## config.mk

```make
export PLATFORM = asap7
export DESIGN_NAME = demux_sched
export DESIGN_NICKNAME = d
export VERILOG_FILES = /design/src/rtl/demux_sched.sv
export SDC_FILE = /design/constraint.sdc
export NUM_CORES = 1
export LEC_CHECK = 0
export BUFFER_PORTS_ARGS = -buffer_cell BUFx3_ASAP7_75t_R
export CORE_MARGIN = 2
export CORE_UTILIZATION = 36
export CORNER = WC
export DETAILED_ROUTE_END_ITERATION = 10
export PLACE_DENSITY = 0.69
export SLEW_MARGIN = 10
export SYNTH_ARGS = -nofsm -noshare
export SYNTH_HDL_FRONTEND = slang
export SYNTH_SLANG_ARGS = --single-unit
```

## constraint.sdc

```tcl
# times in ps, capacitances in fF
create_clock -name clk -period 605 [get_ports clk]
set_input_delay 0 -clock clk [delete_from_list [all_inputs] [get_ports clk]]
set_output_delay 0 -clock clk [all_outputs]
set_load 1 [all_outputs]
```

## src/rtl/demux_sched.sv

```systemverilog
// Registered 1-to-4 stream distributor: round-robin or addressed lane selection,
// one-deep output register per lane, per-lane delivered-word counters.
module demux_sched #(
    parameter int W     = 4,
    parameter int CNT_W = 8
) (
    input  logic               clk,
    input  logic               rst_n,
    input  logic               mode,
    input  logic               in_valid,
    input  logic [W-1:0]       in_data,
    input  logic [1:0]         in_dest,
    output logic               in_ready,
    output logic [3:0]         out_valid,
    output logic [4*W-1:0]     out_data,
    input  logic [3:0]         out_ready,
    output logic [1:0]         grant,
    output logic [4*CNT_W-1:0] cnt
);

    logic [W-1:0]     lane_data [4];
    logic [CNT_W-1:0] lane_cnt  [4];
    logic [1:0]       ptr;
    logic [1:0]       tgt;
    logic [3:0]       free;
    logic [3:0]       load;
    logic [3:0]       drain;
    logic             any_free;
    logic             accept;

    always_comb begin
        free     = ~out_valid | out_ready;
        tgt      = ptr;
        any_free = 1'b0;
        if (mode) begin
            tgt      = in_dest;
            any_free = free[in_dest];
        end else begin
            // Scan from the far end so the lane closest to ptr wins.
            for (int unsigned i = 4; i > 0; i--) begin
                if (free[2'(ptr + 2'(i - 1))]) tgt = 2'(ptr + 2'(i - 1));
            end
            any_free = |free;
        end
    end

    assign in_ready = any_free;
    assign accept   = in_valid & any_free;
    assign load     = accept ? (4'b0001 << tgt) : '0;
    assign drain    = out_valid & out_ready;

    always_ff @(posedge clk or negedge rst_n) begin
        if (!rst_n) begin
            out_valid <= '0;
            ptr       <= '0;
            grant     <= '0;
            for (int unsigned k = 0; k < 4; k++) begin
                lane_data[k] <= '0;
                lane_cnt[k]  <= '0;
            end
        end else begin
            if (accept) begin
                grant <= tgt;
                if (!mode) ptr <= tgt + 2'd1;
            end
            for (int unsigned k = 0; k < 4; k++) begin
                if (load[k]) begin
                    lane_data[k] <= in_data;
                    out_valid[k] <= 1'b1;
                end else if (drain[k]) begin
                    out_valid[k] <= 1'b0;
                end
                if (drain[k]) lane_cnt[k] <= lane_cnt[k] + 1'b1;
            end
        end
    end

    always_comb begin
        out_data = '0;
        cnt      = '0;
        for (int unsigned k = 0; k < 4; k++) begin
            out_data[k*W +: W]     = out_valid[k] ? lane_data[k] : '0;
            cnt[k*CNT_W +: CNT_W]  = lane_cnt[k];
        end
    end

endmodule

```

; Yosys cells after proc, flatten, opt, wreduce, memory -nomap -nowiden
; Cells that the tools add are included.
[totals]
regBits = 56
inputBits = 14
output_inout_bits = 55
word_cells = 68
[classes]
addsub = 8
n_lt_le_gt_ge = 5
shift = 1
n_mux = 29
n_bitwise = 5
n_reduce_logical = 6
[ops]
columns = operator, count
row1 = adder 8 x 1 -> 8 bit (second input constant), 4
row2 = two-way mux 4 bit, 5
row3 = < comparator 2 x 3 -> 1 bit (second input constant), 5
row4 = two-way mux 1 bit, 14
row5 = binary-select mux 1 bit (select 2 bit), 5
row6 = two-way mux 2 bit, 5
row7 = nonzero test 2 bit, 4
row8 = adder 2 x 1 -> 2 bit (second input constant), 2
row9 = adder 2 bit (second input constant), 2
row10 = bitwise AND 4 bit, 1
row11 = inverter 4 bit, 1
row12 = OR 4 bit, 1
row13 = OR reduction 4 bit, 1
row14 = left shift 1 x 2 -> 4 bit (first input constant), 1
row15 = AND reduction 2 bit, 1
row16 = bitwise AND 1 bit, 1
row17 = inverter 1 bit, 1

; Depth between registers and ports, before layout
; Gate-level depths: netlist (run 1).
[logic_depth]
word_depth = 12
mapped_depth = 9
mapped_depth_nobuf = 7

; Least setup slack after synthesis (run 1)
; No wires, ideal clock.
[synth_timing]
path_kind = reg-to-reg
startpoint = reg out_valid[2]
endpoint = reg lane_data[10] (netlist bit)
setup_time_ps = 33.9
arrival_time_ps = 426.7
required_time_ps = 571.1
path_slack_ps = 144.4
path_stages_with_launch = 9
n_path_buf = 2
synth_period_minus_slack_ps = 460.6
cell_sequence = DFFASRHQNx1 BUFx6f OR4x1 AO32x1 AO32x1 OAI21x1 BUFx6f AND3x1 AO21x2
[synth_via]
elab_chain_cells = 11
elab_cells_between_ends = 22
classes_between = shift (1) / mux (17) / bitwise (3) / reduce/logical (1)
[synth_rtl]
columns = element, line_no
row1 = from (decl), 14  ; output logic [3:0] out_valid,
row2 = from (signal assigned), 54  ; out_valid <= '0;
row3 = "from (signal, indexed assignment)", 69  ; out_valid[k] <= 1'b1;
row4 = "from (signal, indexed assignment)", 71  ; out_valid[k] <= 1'b0;
row5 = inverter 4 bit (*), 32  ; free = ~out_valid | out_ready;
row6 = OR 4 bit (*), 32
row7 = binary-select mux 1 bit (select 2 bit), 41  ; if (free[2'(ptr + 2'(i - 1))]) tgt = 2'(ptr + 2'(i - 1));
row8 = two-way mux 1 bit (not written as such), 41
row9 = two-way mux 2 bit (4 in a row), 41
row10 = two-way mux 2 bit, 35  ; if (mode) begin
row11 = left shift 1 x 2 -> 4 bit, 49  ; assign load = accept ? (4'b0001 << tgt) : '0;
row12 = two-way mux 4 bit (*), 49
row13 = "to (signal, indexed assignment)", 68  ; lane_data[k] <= in_data;
row14 = to (decl), 21  ; logic [W-1:0] lane_data [4];
; Mark *: on every way between the ends. The rest lies on a longest branch, timed or not. The select of a mux whose other input is x is not followed.
; A chain may end at the register's enable or synchronous reset.

; Final worst setup path (run 1)
[layout_timing]
startpoint = reg out_valid[2]
endpoint = reg lane_data[8] (netlist bit)
; Same word-level chain as after synthesis.

==> flow_summary.ini, run 1 <==
[outcome]
status = completed

[grt]
grtUsagem3 = 0.09838
grt_pass1_vias = 2771
grt.m2_usage = 0.1087
grt_max_degree = 35
grt.overflow.total = 0
use_m4 = 0.02034
track_usage = 0.04908
grt_pass1_wl_mm = 1.447
top_usage_layer = M2

[timing]
period_share = 0.8793
rsz0062_at_grt = false
hold_viol = 0
slew_headroom = 0.2448
tightest_slew_ps = 241.7
fmax_mhz = 1880
finalClockSkew_ps = 7.022
min_period_ps = 532.0
tns_ps = 0
final_max_slew_viol_count = 0
setup_viol = 0

[synthesis]
avgSynthCellArea_um2 = 0.1451
synth_common_cells = 61 x INVx1, 56 x DFFASRHQNx1, 20 x NOR2x1, 18 x AND3x1, 18 x XNOR2x2
synth_most_common_cell = INVx1
synth_cell_type_count = 29
yosys_register_bits = 56
ys_dominant_reg_cell = DFFASRHQNx1
synth_area_leaders = DFFASRHQNx1 50%, XNOR2x2 6.7%, INVx1 6.2%
yosysTopAreaCell = DFFASRHQNx1
yosysSeqAreaShare = 0.4959
yosysWarnings = 1
synthCells = 295
post-synth-top-area-fraction = 0.4959
async_reset_ff_frac = 1.000
mappedNetlistArea_um2 = 42.81

[setup_path]
rr_endpoint = lane_data[8]
crit_chain = OR4x1, AO32x1, AO32x1, OAI21x1, AND3x1, AO21x2
cp_common_cell = AO32x1
cp_data_required_time_ps = 666
cp-start-kind = flip-flop
cp_slowest_cell = DFFASRHQNx1
cp_data_arrival_time_ps = 593
reg2reg_from = out_valid[2]
cp_num_buf_inv = 0
worst-setup-path-type = reg -> reg
worstSetupEndpointType = flip-flop
path_max_fanout = 14
ff2ff_setup_slack_ps = 73
critPathTopFamily = compound AO/OA/AOI/OAI gates
critPathMaxStageDelay_ps = 141
worstRegToRegCells = 6

[finish]
fin_area_um2 = 55.30
area_delta_synth_final_pct = 29.19
layout.nets = 461
drive_gt1_frac = 0.3906
antenna-diode-count = 0
fillers = 586

[floorplanning]
placementRows = 39
pin_count = 69
core_um2 = 113.7
die_w_um = 14.90
die_h_um = 14.90
initial_core_util = 0.3764
die-area_um2 = 222.1

[route]
wl_per_cell_um = 1.707
dr.pass1.iters = 4
routed_via_density = 5.755
drt_iter0_drc = 25
drc = 0
finalWirelength_um = 898
vias = 3027
ant_nets = 0

[place]
hpwl_um = 698.5
gp_congestion = 0.5259
placed_area_um2 = 52.50
port_buffers = 68

[pwr]
seqPwrFrac = 0.441
switchingPower_mw = 0.1370
clkPwrFrac = 0.109
power.density_mw_per_mm2 = 7373
swShare = 0.3359
ir_drop_v = 0.002758
p_int_mw = 0.2703
combPwrFrac = 0.451
p_leak_nw = 528.8
total_power_mw = 0.4078

[cts]
cts_max_level = 2
ctsRootBufferMaster = BUFx4
cts_hold_buf = 27
ctsResizeCount = 0
cts_inserted_buffers = 5
cts_setup_buffers = 0
insertion_delay_ps = 86
clockBufferDepth = 2
clock_sinks = 56
cts_tree = built
clk_pin_slew_ps = 45

[min_path]
holdCritPathClass = in -> async

[job]
drv_cap = 0
-- worst reg2reg max path: stages (launching register included) --
cell and delay (ps):
DFFASRHQNx1 141, OR4x1 72, AO32x1 48, AO32x1 59, OAI21x1 95, AND3x1 65
AO21x2 27
-- logic make-up after synthesis --
group                  count (synthesis)  synth area share
AO/OA/AOI/OAI                         52            0.1281
XOR/XNOR                              21           0.07970
buffers and inverters                 72           0.09366
flip-flops                            56            0.4959
other                                  1          0.001022
AND/OR/NAND/NOR                       93            0.2016
-- flip-flops by register name (all words and copies together), names as in the netlist --
register   cells
cnt           32
grant          2
lane_data     16
out_valid      4
ptr            2
-- layout make-up --
class	instances	area, µm²	area share
Tie cell	56	2.449	0.04429
Timing Repair Buffer	99	8.209	0.1484
Clock buffer	8	0.8311	0.01503
Inverter	63	2.785	0.05036
Sequential cell	56	21.23	0.3839
Tap cell	78	2.274	0.04113
Multi-Input combinational cell	166	17.53	0.3169
-- worst max-delay path by stage --
| stage | from | to | slack [ps] | depth (start not counted) |
|---|---|---|---|---|
| floorplan | out_valid[2] | lane_data[10] | 144 | 8 |
| global placement | out_valid[2] | lane_data[8] | 88 | 6 |
| detailed placement | out_valid[2] | lane_data[8] | 82 | 6 |
| CTS | out_valid[2] | lane_data[8] | 74 | 6 |
| global route | out_valid[2] | lane_data[8] | 59 | 6 |
| finish | out_valid[2] | lane_data[8] | 73 | 6 |
-- layout by cell type, fill, tap and decap left out, types with 10 or more instances in the layout --
master and count:
BUFx2 33, AND3x1 18, OR3x1 12, AO21x2 13, XNOR2x2 18, DFFASRHQNx1 56
AND2x2 15, OAI21x1 10, INVx1 61, TIEHIx1 56, NOR2x1 20, BUFx3 68
AO21x1 16
-- stage by stage --
stage	hold slack, ps	worst slack, ps	instances	util
2_1_floorplan	-28.25	144.4	350	-
3_3_place_gp	33.57	87.81	491	0.4617
3_5_place_dp	35.94	82.06	491	0.4617
4_1_cts	3.046	74.34	526	0.4863
5_1_grt	4.965	58.92	526	0.4863
6_report	1.929	73.01	526	0.4863
-- per-layer routing --
metal | vias to the layer above | wire length, µm
M5 | 0 | 25
M6 | 0 | 0
M3 | 166 | 448
M4 | 42 | 76
M7 | - | 0
M1 | 1171 | -
M2 | 1648 | 348
-- power by group through the flow --
stage	Sequential, mW	Combinational [mW]	Clock, mW
after floorplan	0.175	0.127	0
after global placement	0.182	0.182	0
after detailed placement	0.183	0.184	0
after CTS	0.180	0.187	0.0454
after global routing	0.183	0.196	0.0479
final	0.180	0.184	0.0443
Note: power is estimated with default switching activity, not from simulation.
==> run 2: changes to the inputs <==
==> constraint.sdc (replaced) <==
# times in ps, capacitances in fF
create_clock -name clk -period 684 [get_ports clk]
set_input_delay 0 -clock clk [delete_from_list [all_inputs] [get_ports clk]]
set_output_delay 0 -clock clk [all_outputs]
set_load 1 [all_outputs]
==> run 2 against run 1 <==
Net effect: wire length rose by 1.3%; largest cell class unchanged; first-iteration DRC count up 100%; utilization down 0.15 points; critical path type unchanged; register-to-register slack gained 52 ps.
==> flow_summary.ini, run 2 (same netlist as run 1, synthesis figures left out) <==
[finish]
area_delta_synth_final_pct = 28.78
layout.nets = 458
drive_gt1_frac = 0.3865
largest_reg_flops = 32
final_cell_mix = 68 x BUFx3, 61 x INVx1, 56 x DFFASRHQNx1, 56 x TIEHIx1, 28 x BUFx2
mostFrequentLayoutCell = BUFx3
fillers = 620
antenna-diode-count = 0

[timing]
holdWs_ps = 2.122
setup_viol = 0
slew_headroom = 0.2208
rsz0062_at_grt = false
period_share = 0.8172
final_max_slew_viol_count = 0
fmax_mhz = 1789
hold_viol = 0
min_period_ps = 559.0
tightest_slew_ps = 249.3
tns_ps = 0
finalClockSkew_ps = 8.426

[setup_path]
cp_data_arrival_time_ps = 616
cp_common_cell = NAND2x1
critPathMaxStageDelay_ps = 157
cp-start-kind = flip-flop
worst-setup-path-type = reg -> reg
path_max_fanout = 11
cp_data_required_time_ps = 741
cp_slowest_cell = DFFASRHQNx1
crit_chain = OR2x2, AO21x1, AOI221x1, INVx2, AND4x1, NAND2x1, NAND2x1
worstSetupEndpointType = flip-flop

[job]
drv_cap = 0

[cts]
cts_inserted_buffers = 5
ctsResizeCount = 0
ctsRootBufferMaster = BUFx4
clockBufferDepth = 2
cts_max_level = 2
cts_tree = built
clock_sinks = 56
insertion_delay_ps = 89
clk_pin_slew_ps = 50

[floorplanning]
die-area_um2 = 222.1
placementRows = 39
die_h_um = 14.90
core_um2 = 113.7
die_w_um = 14.90
initial_core_util = 0.3764
pin_count = 69

[route]
m4_wirelength_um = 86
drc = 0
routed_via_density = 5.849
ant_nets = 0
m3_length_um = 467
dr.pass1.iters = 2
drt_iter0_drc = 51
wl_m2_um = 333
vias = 3059
finalWirelength_um = 910
wl_per_cell_um = 1.740

[place]
port_buffers = 68
gp_congestion = 0.5153
hpwl_um = 699.1

[grt]
grt_pass1_wl_mm = 1.476
grt_max_degree = 31
grt_pass1_vias = 2911
track_usage = 0.04994
grt.overflow.total = 0

[pwr]
power.density_mw_per_mm2 = 6564
p_leak_nw = 527.0
ir_drop_v = 0.003331

[min_path]
holdCritPathClass = in -> async

[outcome]
status = completed
run 2: changes by cell type in the layout (fill, tap and decap cells not counted), sizes merged:
cell / previous run / this run
INV: 63 / 65
BUF: 107 / 102
run 2: cell type report:
type / count / area (µm²) / area share
clock buffers: 6 / 0.7144 / 0.01296
clock inverters: 2 / 0.1604 / 0.002909
inverters: 63 / 2.785 / 0.05052
multi-input cells: 166 / 17.53 / 0.3179
flip-flops and latches: 56 / 21.23 / 0.3851
well taps: 78 / 2.274 / 0.04126
tie cells: 56 / 2.449 / 0.04443
repair buffers: 96 / 7.990 / 0.1449
run 2: routing by layer:
layer | part of all wire | GRT usage | vias up
M1 | - | - | 1164
M7 | 0 | 0 | -
M4 | 0.095 | 0.02173 | 42
M6 | 0 | 0 | 0
M5 | 0.025 | 0.01137 | 0
M2 | 0.37 | 0.1030 | 1670
M3 | 0.51 | 0.1061 | 183
run 2: what timing repair did:
action | CTS | global route
hold buffers | 26 | 0
setup buffers | 0 | 0
hold endpoints to repair | 54 | 0
run 2: worst paths after layout:
path	from	cells past startpoint	end	slack (ps)
max	out_valid[2]	7	out_valid[0]	125
min	rst_n	4	lane_data[10]	2
max reg2reg	out_valid[2]	7	out_valid[0]	125
min reg2reg	cnt[31]	2	cnt[31]	100
max in group asynchronous	rst_n	4	cnt[2]	617
min in group clk	in_dest[0]	4	out_valid[2]	3
run 2: through the flow:
step           worst slack [ps]  instance area (µm²)  utilization  std cells  total power [mW]
4_1_cts                   129.0                55.13       0.4847        523            0.3662
3_3_place_gp              140.2                52.36       0.4604        489            0.3218
2_1_floorplan             223.4                45.21            -        350            0.2677
6_report                  125.0                55.13       0.4847        523            0.3619
5_1_grt                   105.6                55.13       0.4847        523            0.3788
3_5_place_dp              133.2                52.36       0.4604        489            0.3236
run 2: critical path, delay by kind of cell (launching register included):
kind / cells / cell delay [ps]
AND/OR/NAND/NOR: 4 / 265
flip-flops: 1 / 157
AO/OA/AOI/OAI: 2 / 69
buffers and inverters: 1 / 32
run 2: where the power goes:
part / internal (mW) / switching, mW / total, mW
combinational: 0.0941 / 0.0671 / 0.162
sequential: 0.128 / 0.0314 / 0.160
clock: 0.0163 / 0.0242 / 0.0406
total: 0.239 / 0.123 / 0.362
==> run 3: changes to the inputs <==
--- a/config.mk
+++ b/config.mk
@@ -10,7 +10,7 @@
 export CORE_UTILIZATION = 36
 export CORNER = WC
 export DETAILED_ROUTE_END_ITERATION = 10
-export PLACE_DENSITY = 0.69
+export PLACE_DENSITY = 0.71
 export SLEW_MARGIN = 10
 export SYNTH_ARGS = -nofsm -noshare
 export SYNTH_HDL_FRONTEND = slang
==> constraint.sdc (replaced) <==
# times in ps, capacitances in fF
create_clock -name clk -period 500 [get_ports clk]
set_input_delay 0 -clock clk [delete_from_list [all_inputs] [get_ports clk]]
set_output_delay 0 -clock clk [all_outputs]
set_load 1 [all_outputs]
==> run 3 against run 2 <==
Net effect: utilization increased by 0.90 points; via count increased by 4.6%; sequential power increased by 34%; worst hold slack improved by 1.2 ps; critical path depth increased by 1; die area unchanged; critical endpoint is now lane_data[14]; largest power group unchanged; highest routed layer unchanged.
==> flow_summary.ini, run 3 (same netlist as run 1, synthesis figures left out) <==
[finish]
area_delta_synth_final_pct = 31.16
antenna-diode-count = 0
fin_cells = 536
mostFrequentLayoutCell = BUFx3
regArea_um2 = 21.23
final_cell_mix = 70 x BUFx3, 61 x INVx1, 56 x DFFASRHQNx1, 56 x TIEHIx1, 37 x BUFx2
utilization = 0.4937
layout.nets = 471
fin_area_um2 = 56.15
fillers = 626
largest_reg_flops = 32
multiInputGateArea_um2 = 17.54
drive_gt1_frac = 0.4061

[route]
drt_iter0_drc = 30
vias = 3200
ant_nets = 0
finalWirelength_um = 956
dr.pass1.iters = 2
wl_per_cell_um = 1.784
drc = 0
routed_via_density = 5.970

[setup_path]
cp-start-kind = flip-flop
worstRegToRegCells = 8
cp_data_required_time_ps = 560
path_max_fanout = 11
worst-setup-path-type = reg -> reg
rr_endpoint = lane_data[14]
ff2ff_setup_slack_ps = 16
cp_data_arrival_time_ps = 544
worstSetupEndpointType = flip-flop
reg2reg_from = out_valid[2]

[grt]
grt_max_degree = 43
track_usage = 0.05248
grt_pass1_vias = 2992
grt_pass1_wl_mm = 1.549
grt.overflow.total = 0

[cts]
cts_tree = built
cts_inserted_buffers = 5
clockBufferDepth = 2
clk_pin_slew_ps = 50
clock_sinks = 56
insertion_delay_ps = 88
ctsRootBufferMaster = BUFx4
cts_max_level = 2

[timing]
holdWs_ps = 3.325
final_max_slew_viol_count = 0
setup_ws_ps = 16.13
tightest_slew_ps = 114.0
slew_headroom = 0.6436
setup_viol = 0
fmax_mhz = 2067
finalClockSkew_ps = 7.947
min_period_ps = 483.9
rsz0062_at_grt = false
tns_ps = 0
hold_viol = 0
period_share = 0.9677

[place]
hpwl_um = 730.6
gp_congestion = 0.5220
place_inst = 498
pre_cts_ws_ps = 5.225
placed_area_um2 = 53.07
port_buffers = 68

[floorplanning]
core_um2 = 113.7
initial_core_util = 0.3764
die-area_um2 = 222.1
placementRows = 39
die_h_um = 14.90
pin_count = 69
die_w_um = 14.90

[outcome]
status = completed

[pwr]
ir_drop_v = 0.003600
power.density_mw_per_mm2 = 8913
p_leak_nw = 544.3
total_power_mw = 0.5004

[min_path]
holdCritPathClass = in -> async

[job]
drv_cap = 0
==> run 3: cell types whose count changed in the layout (fill, tap and decap cells not counted), sizes merged <==
cell | before | now
BUF | 102 | 114
INV | 65 | 66
==> run 3: per-layer routing <==
layer  up-vias  global-route usage  wire length (µm)
M6           0                   0                 0
M2        1768              0.1162               368
M7           -                   0                 0
M4          42             0.01860                87
M3         199              0.1083               474
M5           0             0.01155                25
M1        1191                   -                 -
==> run 3: cell type report <==
| class | instances | area share |
|---|---|---|
| tie | 56 | 0.04363 |
| sequential | 56 | 0.3781 |
| timing repair buffer | 109 | 0.1618 |
| clock buffer | 5 | 0.009089 |
| inverter | 63 | 0.04960 |
| tap | 78 | 0.04051 |
| clock inverter | 3 | 0.004934 |
| multi-input combinational | 166 | 0.3124 |
==> run 3: worst max-delay path by stage <==
stage,from,endpoint,slack (ps),cells after the start
3_5_place_dp,out_valid[2],out_valid[0],5,7
3_3_place_gp,out_valid[2],lane_data[12],16,6
6_report,out_valid[2],lane_data[14],16,8
2_1_floorplan,out_valid[2],lane_data[10],39,8
4_1_cts,out_valid[2],lane_data[14],9,7
5_1_grt,out_valid[2],lane_data[14],6,8
==> run 3: worst max-delay path, stage by stage (launching register included) <==
cell	delay, ps
DFFASRHQNx1	122
BUFx3	44
OR3x1	41
AO21x1	34
AOI221x1	38
INVx2	29
AND4x2	54
NAND2x1	48
AO21x2	44
==> run 3: repair_timing <==
action                                 in CTS  in global routing
setup endpoints to repair                   5                  6
endpoints found under the hold margin      70                  0
setup buffers                               1                  2
hold buffers                               27                  0
==> run 3: power breakdown <==
group          switching (mW)  total (mW)  internal [mW]  leakage, nW
Sequential             0.0389       0.214          0.175          136
Clock                  0.0345      0.0516         0.0171         12.8
Combinational           0.100       0.235          0.134          395
